$ cat config.mk
export PLATFORM = asap7
export DESIGN_NAME = wspr_symbol_sequencer_flat
export DESIGN_NICKNAME = d
export VERILOG_FILES = /design/src/rtl/wspr_symbol_sequencer_if.sv /design/src/rtl/wspr_symbol_sequencer.sv /design/src/flat_wrapper.sv
export SDC_FILE = /design/constraint.sdc
export NUM_CORES = 1
export LEC_CHECK = 0
export BUFFER_PORTS_ARGS = -buffer_cell BUFx2_ASAP7_75t_R
export CORE_MARGIN = 1
export CORE_UTILIZATION = 57
export CORNER = BC
export CTS_BUF_LIST = BUFx16f_ASAP7_75t_R
export DETAILED_ROUTE_END_ITERATION = 16
export GPL_ROUTABILITY_DRIVEN = 0
export PLACE_DENSITY = 0.86
export SYNTH_ARGS = -nofsm -noshare
export SYNTH_HDL_FRONTEND = slang
export SYNTH_SLANG_ARGS = --single-unit
$ cat constraint.sdc
# times in ps, capacitances in fF
create_clock -name clk -period 370 [get_ports clk]
set_clock_uncertainty 10 [all_clocks]
set_input_delay 18.5 -clock clk [delete_from_list [all_inputs] [get_ports clk]]
set_output_delay 18.5 -clock clk [all_outputs]
set_load 3 [all_outputs]
$ cat src/rtl/wspr_symbol_sequencer_if.sv
// Bundle for the sequencer: symbol write port, playback controls and the
// symbol/tone stream handed to the NCO stage.
interface wspr_symbol_sequencer_if #(
   parameter int SYMBOL_BITS = 2,
   parameter int DEPTH       = 162,
   parameter int FTW_WIDTH   = 32
);
   localparam int IW = $clog2(DEPTH);

   logic                   wr_valid;
   logic [SYMBOL_BITS-1:0] wr_data;
   logic                   wr_ready;
   logic                   flush;
   logic                   start;
   logic                   abort;
   logic                   repeat_en;
   logic                   loaded;
   logic                   busy;
   logic                   symbol_valid;
   logic                   symbol_strobe;
   logic [IW-1:0]          index;
   logic [SYMBOL_BITS-1:0] symbol;
   logic [FTW_WIDTH-1:0]   tone_offset;
   logic                   done;

   modport master (
      output wr_valid, wr_data, flush, start, abort, repeat_en,
      input  wr_ready, loaded, busy, symbol_valid, symbol_strobe,
             index, symbol, tone_offset, done
   );

   modport slave (
      input  wr_valid, wr_data, flush, start, abort, repeat_en,
      output wr_ready, loaded, busy, symbol_valid, symbol_strobe,
             index, symbol, tone_offset, done
   );
endinterface

$ cat src/rtl/wspr_symbol_sequencer.sv
// M-FSK symbol sequencer: buffers DEPTH symbols, then plays each for
// SYMBOL_PERIOD cycles with optional repeat and abort.
module wspr_symbol_sequencer #(
   parameter int SYMBOL_BITS   = 2,
   parameter int DEPTH         = 162,
   parameter int SYMBOL_PERIOD = 34133333,
   parameter int FTW_WIDTH     = 32,
   parameter int TONE_STEP     = 117
) (
   input logic                    clk,
   input logic                    reset,
   wspr_symbol_sequencer_if.slave bus
);
   localparam int IW = $clog2(DEPTH);
   localparam int CW = $clog2(DEPTH + 1);
   localparam int PW = $clog2(SYMBOL_PERIOD);
   localparam logic [FTW_WIDTH-1:0] STEP = FTW_WIDTH'(TONE_STEP);

   typedef enum logic [1:0] {LOAD, READY, PLAY} state_t;

   state_t                 state, state_n;
   logic [CW-1:0]          count, count_n;
   logic [IW-1:0]          idx, idx_n;
   logic [PW-1:0]          pcnt, pcnt_n;
   logic                   strobe, strobe_n;
   logic                   done_q, done_n;
   logic [SYMBOL_BITS-1:0] sym_q, sym_n;
   logic [FTW_WIDTH-1:0]   tone_q, tone_n;
   logic                   wr_en;

   logic [SYMBOL_BITS-1:0] mem [DEPTH];

   always_comb begin
      state_n  = state;
      count_n  = count;
      idx_n    = '0;
      pcnt_n   = '0;
      strobe_n = 1'b0;
      done_n   = 1'b0;
      wr_en    = 1'b0;
      case (state)
         LOAD: begin
            if (bus.flush) begin
               count_n = '0;
            end else if (bus.wr_valid) begin
               wr_en   = 1'b1;
               count_n = count + 1'b1;
               if (count == CW'(DEPTH - 1)) state_n = READY;
            end
         end
         READY: begin
            if (bus.flush) begin
               count_n = '0;
               state_n = LOAD;
            end else if (bus.start && !bus.abort) begin
               state_n  = PLAY;
               strobe_n = 1'b1;
            end
         end
         PLAY: begin
            idx_n = idx;
            if (bus.abort) begin
               state_n = READY;
               idx_n   = '0;
            end else if (pcnt == PW'(SYMBOL_PERIOD - 1)) begin
               // Symbol boundary: advance, wrap for repeat, or finish.
               if (idx != IW'(DEPTH - 1)) begin
                  idx_n    = idx + 1'b1;
                  strobe_n = 1'b1;
               end else if (bus.repeat_en) begin
                  idx_n    = '0;
                  strobe_n = 1'b1;
               end else begin
                  idx_n   = '0;
                  state_n = READY;
                  done_n  = 1'b1;
               end
            end else begin
               pcnt_n = pcnt + 1'b1;
            end
         end
         default: state_n = LOAD;
      endcase
      // Output registers hold zero whenever playback is not running.
      sym_n  = (state_n == PLAY) ? mem[idx_n] : '0;
      tone_n = FTW_WIDTH'(sym_n) * STEP;
   end

   always_ff @(posedge clk or posedge reset) begin
      if (reset) begin
         state  <= LOAD;
         count  <= '0;
         idx    <= '0;
         pcnt   <= '0;
         strobe <= 1'b0;
         done_q <= 1'b0;
         sym_q  <= '0;
         tone_q <= '0;
      end else begin
         state  <= state_n;
         count  <= count_n;
         idx    <= idx_n;
         pcnt   <= pcnt_n;
         strobe <= strobe_n;
         done_q <= done_n;
         sym_q  <= sym_n;
         tone_q <= tone_n;
      end
   end

   always_ff @(posedge clk) begin
      if (wr_en) mem[IW'(count)] <= bus.wr_data;
   end

   assign bus.wr_ready      = (state == LOAD);
   assign bus.loaded        = (state != LOAD);
   assign bus.busy          = (state == PLAY);
   assign bus.symbol_valid  = (state == PLAY);
   assign bus.symbol_strobe = strobe;
   assign bus.index         = idx;
   assign bus.symbol        = sym_q;
   assign bus.tone_offset   = tone_q;
   assign bus.done          = done_q;
endmodule

$ cat src/flat_wrapper.sv
// flat-port wrapper written by rule: the top's interface ports become plain ports
module wspr_symbol_sequencer_flat 
#(
   parameter int SYMBOL_BITS   = 2,
   parameter int DEPTH         = 162,
   parameter int SYMBOL_PERIOD = 34133333,
   parameter int FTW_WIDTH     = 32,
   parameter int TONE_STEP     = 117
)
  (clk, reset, bus_wr_valid, bus_wr_data, bus_flush, bus_start, bus_abort, bus_repeat_en, bus_wr_ready, bus_loaded, bus_busy, bus_symbol_valid, bus_symbol_strobe, bus_index, bus_symbol, bus_tone_offset, bus_done);
  wspr_symbol_sequencer_if #(.SYMBOL_BITS(SYMBOL_BITS), .DEPTH(DEPTH), .FTW_WIDTH(FTW_WIDTH)) bus_i ();
  input logic clk;
  input logic reset;
  input wire logic [$bits(bus_i.wr_valid)-1:0] bus_wr_valid;
  input wire logic [$bits(bus_i.wr_data)-1:0] bus_wr_data;
  input wire logic [$bits(bus_i.flush)-1:0] bus_flush;
  input wire logic [$bits(bus_i.start)-1:0] bus_start;
  input wire logic [$bits(bus_i.abort)-1:0] bus_abort;
  input wire logic [$bits(bus_i.repeat_en)-1:0] bus_repeat_en;
  output wire logic [$bits(bus_i.wr_ready)-1:0] bus_wr_ready;
  output wire logic [$bits(bus_i.loaded)-1:0] bus_loaded;
  output wire logic [$bits(bus_i.busy)-1:0] bus_busy;
  output wire logic [$bits(bus_i.symbol_valid)-1:0] bus_symbol_valid;
  output wire logic [$bits(bus_i.symbol_strobe)-1:0] bus_symbol_strobe;
  output wire logic [$bits(bus_i.index)-1:0] bus_index;
  output wire logic [$bits(bus_i.symbol)-1:0] bus_symbol;
  output wire logic [$bits(bus_i.tone_offset)-1:0] bus_tone_offset;
  output wire logic [$bits(bus_i.done)-1:0] bus_done;
  assign bus_i.wr_valid = bus_wr_valid;
  assign bus_i.wr_data = bus_wr_data;
  assign bus_i.flush = bus_flush;
  assign bus_i.start = bus_start;
  assign bus_i.abort = bus_abort;
  assign bus_i.repeat_en = bus_repeat_en;
  assign bus_wr_ready = bus_i.wr_ready;
  assign bus_loaded = bus_i.loaded;
  assign bus_busy = bus_i.busy;
  assign bus_symbol_valid = bus_i.symbol_valid;
  assign bus_symbol_strobe = bus_i.symbol_strobe;
  assign bus_index = bus_i.index;
  assign bus_symbol = bus_i.symbol;
  assign bus_tone_offset = bus_i.tone_offset;
  assign bus_done = bus_i.done;
  wspr_symbol_sequencer #(.SYMBOL_BITS(SYMBOL_BITS), .DEPTH(DEPTH), .SYMBOL_PERIOD(SYMBOL_PERIOD), .FTW_WIDTH(FTW_WIDTH), .TONE_STEP(TONE_STEP)) u_core (.clk(clk), .reset(reset), .bus(bus_i));
endmodule
==> results of run 1 <==
==> placed cells by master, fill, tap and decap left out, types with 7 or more instances in the layout <==
cell type and count:
BUFx16f 22, BUFx2 47, NOR2x1 177, AO33x2 8, AND2x2 140, INVx1 60
AND5x1 7, AO21x1 261, NAND2x1 286, AO221x1 50, BUFx6f 28, BUFx3 140
AND4x1 16, BUFx12f 7, INVx2 9, TIELOx1 23, TIEHIx1 52, OA211x2 65
OR3x1 80, OR4x1 13, DFFASRHQNx1 52, AND3x1 152, OAI21x1 8, OA21x2 204
DFFHQNx1 324, OR2x2 21
==> cell type report <==
cell class	count	area [sq um]	area share (%)
tie	75	3.28	1.09
multi-input combinational	1537	147	48.6
clock buffer	22	7.06	2.34
timing repair buffer	227	22.2	7.35
sequential	376	114	37.8
inverter	63	2.84	0.942
tap	162	4.72	1.56
clock inverter	11	0.773	0.256
==> worst max-delay path by stage <==
stage | to | slack, ps
floorplan | u_core.pcnt[25]$_DFF_PP0_ | -47
global placement | u_core.bus.tone_offset[6]$_DFF_PP0_ | -40
detailed placement | u_core.bus.tone_offset[6]$_DFF_PP0_ | -44
CTS | u_core.bus.tone_offset[5]$_DFF_PP0_ | -38
global route | u_core.bus.tone_offset[6]$_DFF_PP0_ | -55
finish | u_core.bus.tone_offset[6]$_DFF_PP0_ | -50
==> worst max-delay path, stage by stage, from the launching register on <==
cell         delay (ps)
DFFASRHQNx1          44
INVx1                11
OR5x1                39
OR3x2                35
OR2x6                27
BUFx12f              19
AND2x4               24
AO221x1              19
OA211x2              26
OR3x1                23
OA211x2              29
AO32x1               28
OA31x2               24
BUFx3                15
OAI21x1               8
==> cells by family after synthesis <==
logic type,count (synthesis)
and+or+nand+nor,916
AOI/OAI and AO/OA,612
DFF,376
buffers and inverters,229
xor gates and xnor gates,9
other,2
==> state kept, by name (all words and copies together) (netlist names) <==
register	cells
u_core.bus.done	1
u_core.bus.symbol	1
u_core.state	2
u_core.mem	324
u_core.bus.tone_offset	5
u_core.bus.symbol_strobe	1
u_core.bus.index	8
u_core.pcnt	26
u_core.count	8
==> Yosys cell counts (50+ instances only) <==
| master | count | area, sq um |
|---|---|---|
| BUFx2 | 160 | 11.7 |
| AND3x1 | 152 | 13.3 |
| NAND2x1 | 287 | 25.1 |
| AND2x2 | 144 | 12.6 |
| OR3x1 | 82 | 7.17 |
| AO21x1 | 264 | 23.1 |
| NOR2x1 | 178 | 15.6 |
| OA211x2 | 65 | 7.58 |
| DFFASRHQNx1 | 52 | 19.7 |
| OA21x2 | 204 | 20.8 |
| DFFHQNx1 | 324 | 94.5 |
| AO221x1 | 50 | 7.29 |
| INVx1 | 61 | 2.67 |
==> timing repair <==
item | in CTS | in global routing
gates resized for setup | 15 | 17
gates cloned | 0 | 4
setup endpoints to repair | 8 | 9
hold endpoints to repair | 79 | 1
pin swaps | 9 | 11
hold buffers | 15 | 1
setup buffers | 14 | 9
==> per-stage QoR <==
step | cells | setup slack [ps] | setup TNS [ps]
final | 2473 | -49.8 | -289
after global routing | 2473 | -55.2 | -354
after CTS | 2460 | -37.8 | -213
after detailed placement | 2398 | -43.9 | -260
after global placement | 2398 | -39.7 | -228
after floorplan | 2217 | -46.5 | -232
==> layer usage <==
| layer | share of wire, % | routed length, um | vias up | track usage (%) |
|---|---|---|---|---|
| M7 | 0 | 0 | - | 0 |
| M6 | 0 | 0 | 0 | 0 |
| M5 | 2.0 | 131 | 0 | 1.90 |
| M4 | 15 | 960 | 137 | 3.31 |
| M3 | 51 | 3360 | 1859 | 28.3 |
| M2 | 33 | 2170 | 11200 | 30.7 |
| M1 | - | - | 7605 | - |
==> power by group <==
part,internal [W],leakage [nW],switching [W]
clock network,0.000555,7.68,0.000554
registers,0.00151,45.4,0.0000365
logic,0.000181,168,0.000211
total,0.00225,221,0.000801
==> impl_results.md, run 1 <==
* Final number of hold-violating endpoints at 0
* PwrDens at 10,100 nW/um^2
* Final Util at 63.0%
* Vias post-DR at 20,800
* RSZ-0062 raised after global routing: true
* First-pass detailed-route iteration total at 4
* Synthesized area at 275 sq um
* Hold endpoint: u_core.bus.done$_DFF_PP0_
* Static leakage at 221 nW
* Final WL at 6620 um
* Final #Nets at 2,309
* Largest net degree at the start of global routing at 84
* Area grow syn2layout at 9.59%
* Max-cap violations at 0
* Dpl cell area at 289 sq um
* Buffers on Ports at 33
* H-tree depth at 1
* Compound-Gate Fraction of Synth Area at 23.0%
* Status: complete, but fails checks
* DRC Markers at 0
* Failing checks: setup timing
* First-pass GRT wire length at 9940 um
* DR iter-0 viols at 614
* Hpwl dp at 4290 um
* Fraction of layout cells with a size suffix above 1 at 31.8%
* Maximum clock path buffer count at 3
* Initial Util at 57.4%
* Vias in the first global route at 18,300
* Worst hold path class: input pin to register
* Min cycle time layout at 420 ps
* Relative slew slack at 35.5%
* # diodes at 0
* Die area at 575 sq um
* Crit Reg-Reg Endpoint: u_core.bus.tone_offset[6]$_DFF_PP0_
* Startpoint types: register
* Post-synthesis simple-gate area fraction at 29.5%
* Skew-Pair Late Insertion Delay at 62 ps
* R2R depth at 14
* Clk slew on worst S/H paths at 16 ps
* PnR worst setup slack at -49.8 ps
* Placeable Area at 479 sq um
* Hold path start: bus_repeat_en
* Mapped Cells at 2,144
* Grt ovf at 0
* Main combinational cell family by area after synthesis: simple AND/OR/NAND/NOR gates
* DR WL/cell at 2.68 um
* CP Launch Point: u_core.pcnt[7]$_DFF_PP0_
* F_max at 2.38 GHz
* Worst path required time at 403 ps
* Crit-path max FO at 31
* Yosys warns at 1
* Post-synthesis adder-cell area fraction at 0%
* # setup viols final at 9
* Unique masters post-synth at 41
* Die height at 24.0 um
* CTS tree: built
* Max Slew Vio Count at 0
* Ports at 57
* Fillers at 2,235
* Worst Max-Slew Pin Slew at 206 ps
* Gr usage total at 13.2%
* Final Power at 0.00305 W
* Site Rows at 81
* Design Area, Final at 302 sq um
* Clk root buf: BUFx16f
* Primary FF master, synth: DFFHQNx1
* Die Wd at 24.0 um
* Worst r2r src: u_core.pcnt[7]$_DFF_PP0_
* Min-Delay Path Depth at 6
* Crit share post-route at 113%
* Arrival time at the worst endpoint at 453 ps
* Register bit count reported by yosys at 376
* Vias per std cell at 8.41
* Critical path class: register to register
* XOR/XNOR Fraction of Synth Area at 0.529%
* Worst hold margin at 5.44 ps
* Peak VDD IR at 8.80 mV
* CTS buffer count at 20
* Ys async rst share at 13.8%
* Post-DRT Antenna Nets at 0
* Critical path capture point type: register
* Seq/Total Area, Yosys at 41.5%
* Synth Area per Inst at 0.128 sq um
* R2R setup slack at -50 ps
* Clock Sink Count at 376
(Power assumes the default switching activity.)
==> run 2: changes to the inputs <==
- clock period: 370 -> 340 ps (I/O delays scaled with it)
==> impl_results.md, run 2 (synthesis results as in run 1) <==
* H-tree depth at 1 (unchanged)
* Biggest regs: u_core.mem x324, u_core.pcnt x26
* Crit-path max FO at 6 (-81%)
* Setup tns final at -582 ps (-293 ps)
* Final number of hold-violating endpoints at 0 (unchanged)
* Min cycle time layout at 415 ps (-5.20 ps)
* Startpoint types: register
* Die height at 24.0 um (unchanged)
* CP Launch Point: u_core.pcnt[14]$_DFF_PP0_
* Gr usage total at 13.0% (-0.19 points)
* Critical path capture point type: register
* Buffers on Ports at 33 (unchanged)
* Vias post-DR at 20,700 (-0.37%)
* Clk slew on worst S/H paths at 14 ps (about the same)
* PnR worst setup slack at -74.6 ps (-24.8 ps)
* Crit share post-route at 122% (+8.5 points)
* DRC Markers at 0 (unchanged)
* Final #Nets at 2,323 (+0.61%)
* F_max at 2.41 GHz (+1.3%)
* Site Rows at 81 (unchanged)
* Ports at 57 (unchanged)
* DR WL/cell at 2.62 um (-2.2%)
* Failing checks: setup timing
* Worst Max-Slew Pin Slew at 140 ps (-66.5 ps)
* Status: complete, but fails checks
* CTS buffer count at 20 (unchanged)
* Peak VDD IR at 11.3 mV (+28%)
* Largest net degree at the start of global routing at 59 (-30%)
* Final Util at 63.0% (about the same)
* Max Slew Vio Count at 0 (unchanged)
* Worst path required time at 374 ps (-29 ps)
* PwrDens at 11,000 nW/um^2 (+8.7%)
* Grt ovf at 0 (unchanged)
* Initial Util at 57.4% (unchanged)
* Setup crit end: u_core.bus.tone_offset[8]$_DFF_PP0_
* Worst hold path class: input pin to asynchronous set/reset pin
* Vias in the first global route at 18,400 (+0.61%)
* Skew-Pair Late Insertion Delay at 60 ps (-2 ps)
* Static leakage at 220 nW (-0.66%)
* CTS tree: built
* Most frequent cells in the layout: 324 x DFFHQNx1, 285 x NAND2x1, 261 x AO21x1
* R2R setup slack at -75 ps (-25 ps)
* Post-DRT Antenna Nets at 0 (unchanged)
* Clock Sink Count at 376 (unchanged)
* Crit Reg-Reg Endpoint: u_core.bus.tone_offset[8]$_DFF_PP0_
* Fraction of layout cells with a size suffix above 1 at 32.3% (+0.44 points)
* Leading cell type in the layout, fill and taps excluded: DFFHQNx1
* R2R depth at 17 (+3)
* # setup viols final at 11 (+2)
* Clk root buf: BUFx16f
* Relative slew slack at 56.3% (+21 points)
* Maximum clock path buffer count at 3 (unchanged)
* RSZ-0062 raised after global routing: true
* Placeable Area at 479 sq um (unchanged)
* Largest register FFs at 324 (unchanged)
* Largest reg by FF count: u_core.mem
* First-pass detailed-route iteration total at 5 (+1)
* Arrival time at the worst endpoint at 449 ps (-4 ps)
* Area grow syn2layout at 9.64% (about the same)
* Final WL at 6510 um (-1.6%)
* DR iter-0 viols at 668 (+8.8%)
* Vias per std cell at 8.33 (-0.98%)
* Die area at 575 sq um (unchanged)
* Max-cap violations at 0 (unchanged)
* Worst r2r src: u_core.pcnt[14]$_DFF_PP0_
* Critical path class: register to register
* # diodes at 0 (unchanged)
* Hpwl dp at 4310 um (+0.37%)
* Die Wd at 24.0 um (unchanged)
* First-pass GRT wire length at 9800 um (-1.4%)
==> run 2: cell types whose count changed in the layout (fill, tap and decap cells not counted), moves of 2 or more <==
cell / delta
BUFx3: +13
BUFx12f: -6
BUFx2: +5
AND2x2: +4
BUFx4f: -4
BUFx6f: +3
AND2x4: -2
==> run 2: worst min path at each step <==
stage	startpoint	endpoint	slack, ps	cells after the start
3_3_place_gp	u_core.mem[125][0]$_DFFE_PP_	u_core.mem[125][0]$_DFFE_PP_	34	2
3_5_place_dp	u_core.mem[106][1]$_DFFE_PP_	u_core.mem[106][1]$_DFFE_PP_	34	2
2_1_floorplan	bus_flush	u_core.count[1]$_DFFE_PP0P_	18	2
6_report	reset	u_core.pcnt[19]$_DFF_PP0_	2	5
5_1_grt	bus_wr_data[0]	u_core.mem[141][0]$_DFFE_PP_	3	2
4_1_cts	bus_abort	u_core.state[0]$_DFF_PP0_	2	5
==> run 2: metrics by stage <==
stage               instance area [sq um]  setup slack [ps]  hold slack, ps  cells  total power [W]
global placement                      290             -77.9            34.1   2411          0.00215
finish                                302             -74.6            1.87   2488          0.00332
detailed placement                    290             -80.6            34.3   2411          0.00216
floorplan                             280             -76.4            17.9   2217          0.00207
global route                          302             -79.1            3.47   2488          0.00337
CTS                                   301             -68.6            2.05   2480          0.00331
==> run 2: timing repair <==
action	4_1_cts	5_1_grt
hold buffers	21	0
gates cloned	2	0
resized for setup	10	4
hold endpoints to repair	89	0
setup buffers	12	9
setup endpoints to repair	10	12
pin swaps	9	11
==> run 2: critical path: stages, from the launching register on <==
cell,delay [ps]
DFFASRHQNx1,43
OR2x2,20
OR5x1,30
BUFx3,17
NOR3x1,12
AO21x1,15
AO21x2,26
INVx3,15
BUFx6f,18
BUFx6f,14
AO221x1,22
OA211x2,26
OR4x1,30
AND3x1,16
AND5x2,26
OR3x2,28
BUFx6f,15
NOR2x1,7
==> run 2: layout make-up <==
class                           instances  area, sq um
Clock buffer                           22         7.06
Clock inverter                         12        0.714
Fill cell                            2213          177
Inverter                               63         2.86
Multi-Input combinational cell       1539          147
Sequential cell                       376          114
Tap cell                              162         4.72
Tie cell                               75         3.28
Timing Repair Buffer                  239         22.3
==> run 2: where the power goes <==
part	switching, W	internal [W]	leakage [nW]
Combinational	0.000232	0.000203	167
Clock	0.000592	0.000602	7.58
Sequential	0.0000430	0.00164	45.4
Total	0.000867	0.00245	220
==> run 2: layer usage <==
layer	part of all wire (%)	routed length [um]	track usage, %
M7	0	0	0
M6	0	0	0
M5	2.4	154	1.90
M4	15	953	3.86
M3	50	3240	27.4
M2	33	2160	30.2
==> run 3: changes to the inputs <==
- BUFFER_PORTS_ARGS: -buffer_cell BUFx2_ASAP7_75t_R -> not set
- CAP_MARGIN: not set -> 20
- CORE_UTILIZATION: 57 -> 35
- DONT_BUFFER_PORTS: not set -> 1
- PLACE_DENSITY: 0.86 -> 0.6
==> impl_results.md, run 3 (synthesis results as in run 1) <==
* DRC Markers at 0 (unchanged)
* Worst hold path class: input pin to register
* F_max at 2.41 GHz (about the same)
* Die area at 903 sq um (+57%)
* Min cycle time layout at 414 ps (-0.184 ps)
* Biggest regs: u_core.mem x324, u_core.pcnt x26
* Fraction of layout cells with a size suffix above 1 at 31.6% (-0.66 points)
* Peak VDD IR at 5.16 mV (-54%)
* Crit Reg-Reg Endpoint: u_core.bus.tone_offset[5]$_DFF_PP0_
* Flop pwr share at 51.5% (+0.6 points)
* Skew-Pair Late Insertion Delay at 61 ps (+2 ps)
* PwrDens at 10,800 nW/um^2 (-1.7%)
* Setup crit end: u_core.bus.tone_offset[5]$_DFF_PP0_
* Worst r2r src: u_core.pcnt[20]$_DFF_PP0_
* CP Launch Point: u_core.pcnt[20]$_DFF_PP0_
* Vias per std cell at 7.96 (-4.4%)
* Critical path capture point type: register
* Maximum clock path buffer count at 3 (unchanged)
* DR iter-0 viols at 528 (-21%)
* Site Rows at 103 (+27%)
* M2 GRT Util at 22.3% (-7.9 points)
* Clock Sink Count at 376 (unchanged)
* Crit-path max FO at 35 (+29)
* # diodes at 0 (unchanged)
* NetSw at 0.000873 W (+0.71%)
* Post-DRT Antenna Nets at 0 (unchanged)
* Critical path class: register to register
* Buffers on Ports at 0 (-100%)
* Clk slew on worst S/H paths at 13 ps (about the same)
* Placeable Area at 779 sq um (+63%)
* P_int at 0.00240 W (-1.8%)
* Worst Max-Slew Pin Slew at 234 ps (+94.3 ps)
* Die height at 30.1 um (+25%)
* First-pass GRT wire length at 10,400 um (+6.4%)
* M3 Use GR at 19.5% (-8.0 points)
* GR Util M4 at 1.41% (-2.4 points)
* CTS tree: built
* Gr usage total at 9.18% (-3.8 points)
* Comb pwr share at 12.2% (-0.9 points)
* Switch share at 26.6% (+0.50 points)
* Crit share post-route at 122% (about the same)
* Static leakage at 219 nW (-0.16%)
* Worst path required time at 374 ps (about the same)
* Vias post-DR at 20,400 (-1.6%)
* First-pass detailed-route iteration total at 6 (+1)
* Startpoint types: register
* # setup viols final at 10 (-1)
* Area grow syn2layout at 10.2%
* H-tree depth at 1 (unchanged)
* Relative slew slack at 26.9% (-29 points)
* Largest net degree at the start of global routing at 163 (+180%)
* DR WL/cell at 2.78 um (+6.2%)
* RSZ-0062 raised after global routing: true
* Final WL at 7120 um (+9.4%)
* Hpwl dp at 4560 um (+5.7%)
* Ports at 57 (unchanged)
* CTS buffer count at 21 (+5.0%)
* Initial Util at 35.3% (-22 points)
* Status: complete, but fails checks
* Final #Nets at 2,301 (-0.95%)
* R2R setup slack at -74 ps (about the same)
* R2R depth at 15 (-2)
* Max Slew Vio Count at 0 (unchanged)
* Final Util at 39.0% (-24 points)
* Die Wd at 30.1 um (+25%)
* GRT busiest layer: M2
* Vias in the first global route at 18,200 (-1.5%)
* Largest register FFs at 324 (unchanged)
* Final Power at 0.00328 W (-1.2%)
* Arrival time at the worst endpoint at 448 ps (about the same)
* Clock power frac at 36.3% (+0.3 points)
* Most frequent cells in the layout: 324 x DFFHQNx1, 286 x NAND2x1, 262 x AO21x1
* Largest reg by FF count: u_core.mem
* Failing checks: setup timing
* PnR worst setup slack at -74.4 ps (+0.184 ps)
* Max-cap violations at 0 (unchanged)
* Grt ovf at 0 (unchanged)
* Final number of hold-violating endpoints at 0 (unchanged)
* Clk root buf: BUFx16f
* Leading cell type in the layout, fill and taps excluded: DFFHQNx1
## run 3: what timing repair did
item	4_1_cts	5_1_grt
hold endpoints to repair	352	0
pin swaps	4	3
setup endpoints to repair	11	12
setup buffers	11	2
gates cloned	0	1
hold buffers	32	0
## run 3: power groups by stage
stage                     sequential [W]  clock (W)  combinational (W)
after detailed placement         0.00174          0           0.000353
after floorplan                  0.00173          0           0.000347
final                            0.00169    0.00119           0.000400
after global placement           0.00174          0           0.000350
after global routing             0.00169    0.00124           0.000417
after CTS                        0.00169    0.00120           0.000400
## run 3: final cells by class
type	count	area [sq um]
clock buffers	21	6.74
clock inverters	15	1.14
fillers	3657	476
inverters	63	2.87
multi-input cells	1537	147
flip-flops and latches	376	114
well taps	258	7.52
tie cells	75	3.28
repair buffers	218	21.1
## run 3: metrics by stage
step	worst slack, ps	cells	setup TNS, ps	area (sq um)	hold WS (ps)
floorplan	-76.4	2217	-568	280	17.9
global placement	-78.5	2481	-530	291	20.7
detailed placement	-79.8	2481	-538	291	21.5
CTS	-70.8	2560	-491	303	0.466
global route	-80.8	2563	-597	304	4.33
finish	-74.4	2563	-516	304	4.43
## run 3: worst max-delay path, stage by stage (launching register included)
cell and delay [ps]:
DFFASRHQNx1 49, BUFx3 18, INVx1 5, OR4x1 27, OR4x1 33, OR2x6 24, AND2x2 21, INVx3 12
BUFx12f 17, AO221x1 28, OA211x2 22, OA33x2 21, AND4x1 26, AO211x2 22, OA31x2 21, AO33x2 20
## run 3: worst min-delay path by stage
stage | start | end | slack [ps] | cells after the start
final | bus_wr_data[1] | u_core.mem[100][1]$_DFFE_PP_ | 4 | 2
after global routing | bus_wr_data[1] | u_core.mem[66][1]$_DFFE_PP_ | 4 | 2
after CTS | bus_abort | u_core.pcnt[1]$_DFF_PP0_ | 0.5 | 6
after detailed placement | bus_wr_data[1] | u_core.mem[100][1]$_DFFE_PP_ | 21 | 1
after global placement | bus_flush | u_core.count[1]$_DFFE_PP0P_ | 21 | 2
after floorplan | bus_flush | u_core.count[1]$_DFFE_PP0P_ | 18 | 2
## run 3: metal layers
metal  part of all wire [%]  wire length (um)  vias up
M1                        -                 -     7591
M2                       39              2810    11500
M3                       50              3560     1198
M4                      9.1               650       86
M5                      1.5               107        0
M6                        0                 0        0
M7                        0                 0        -
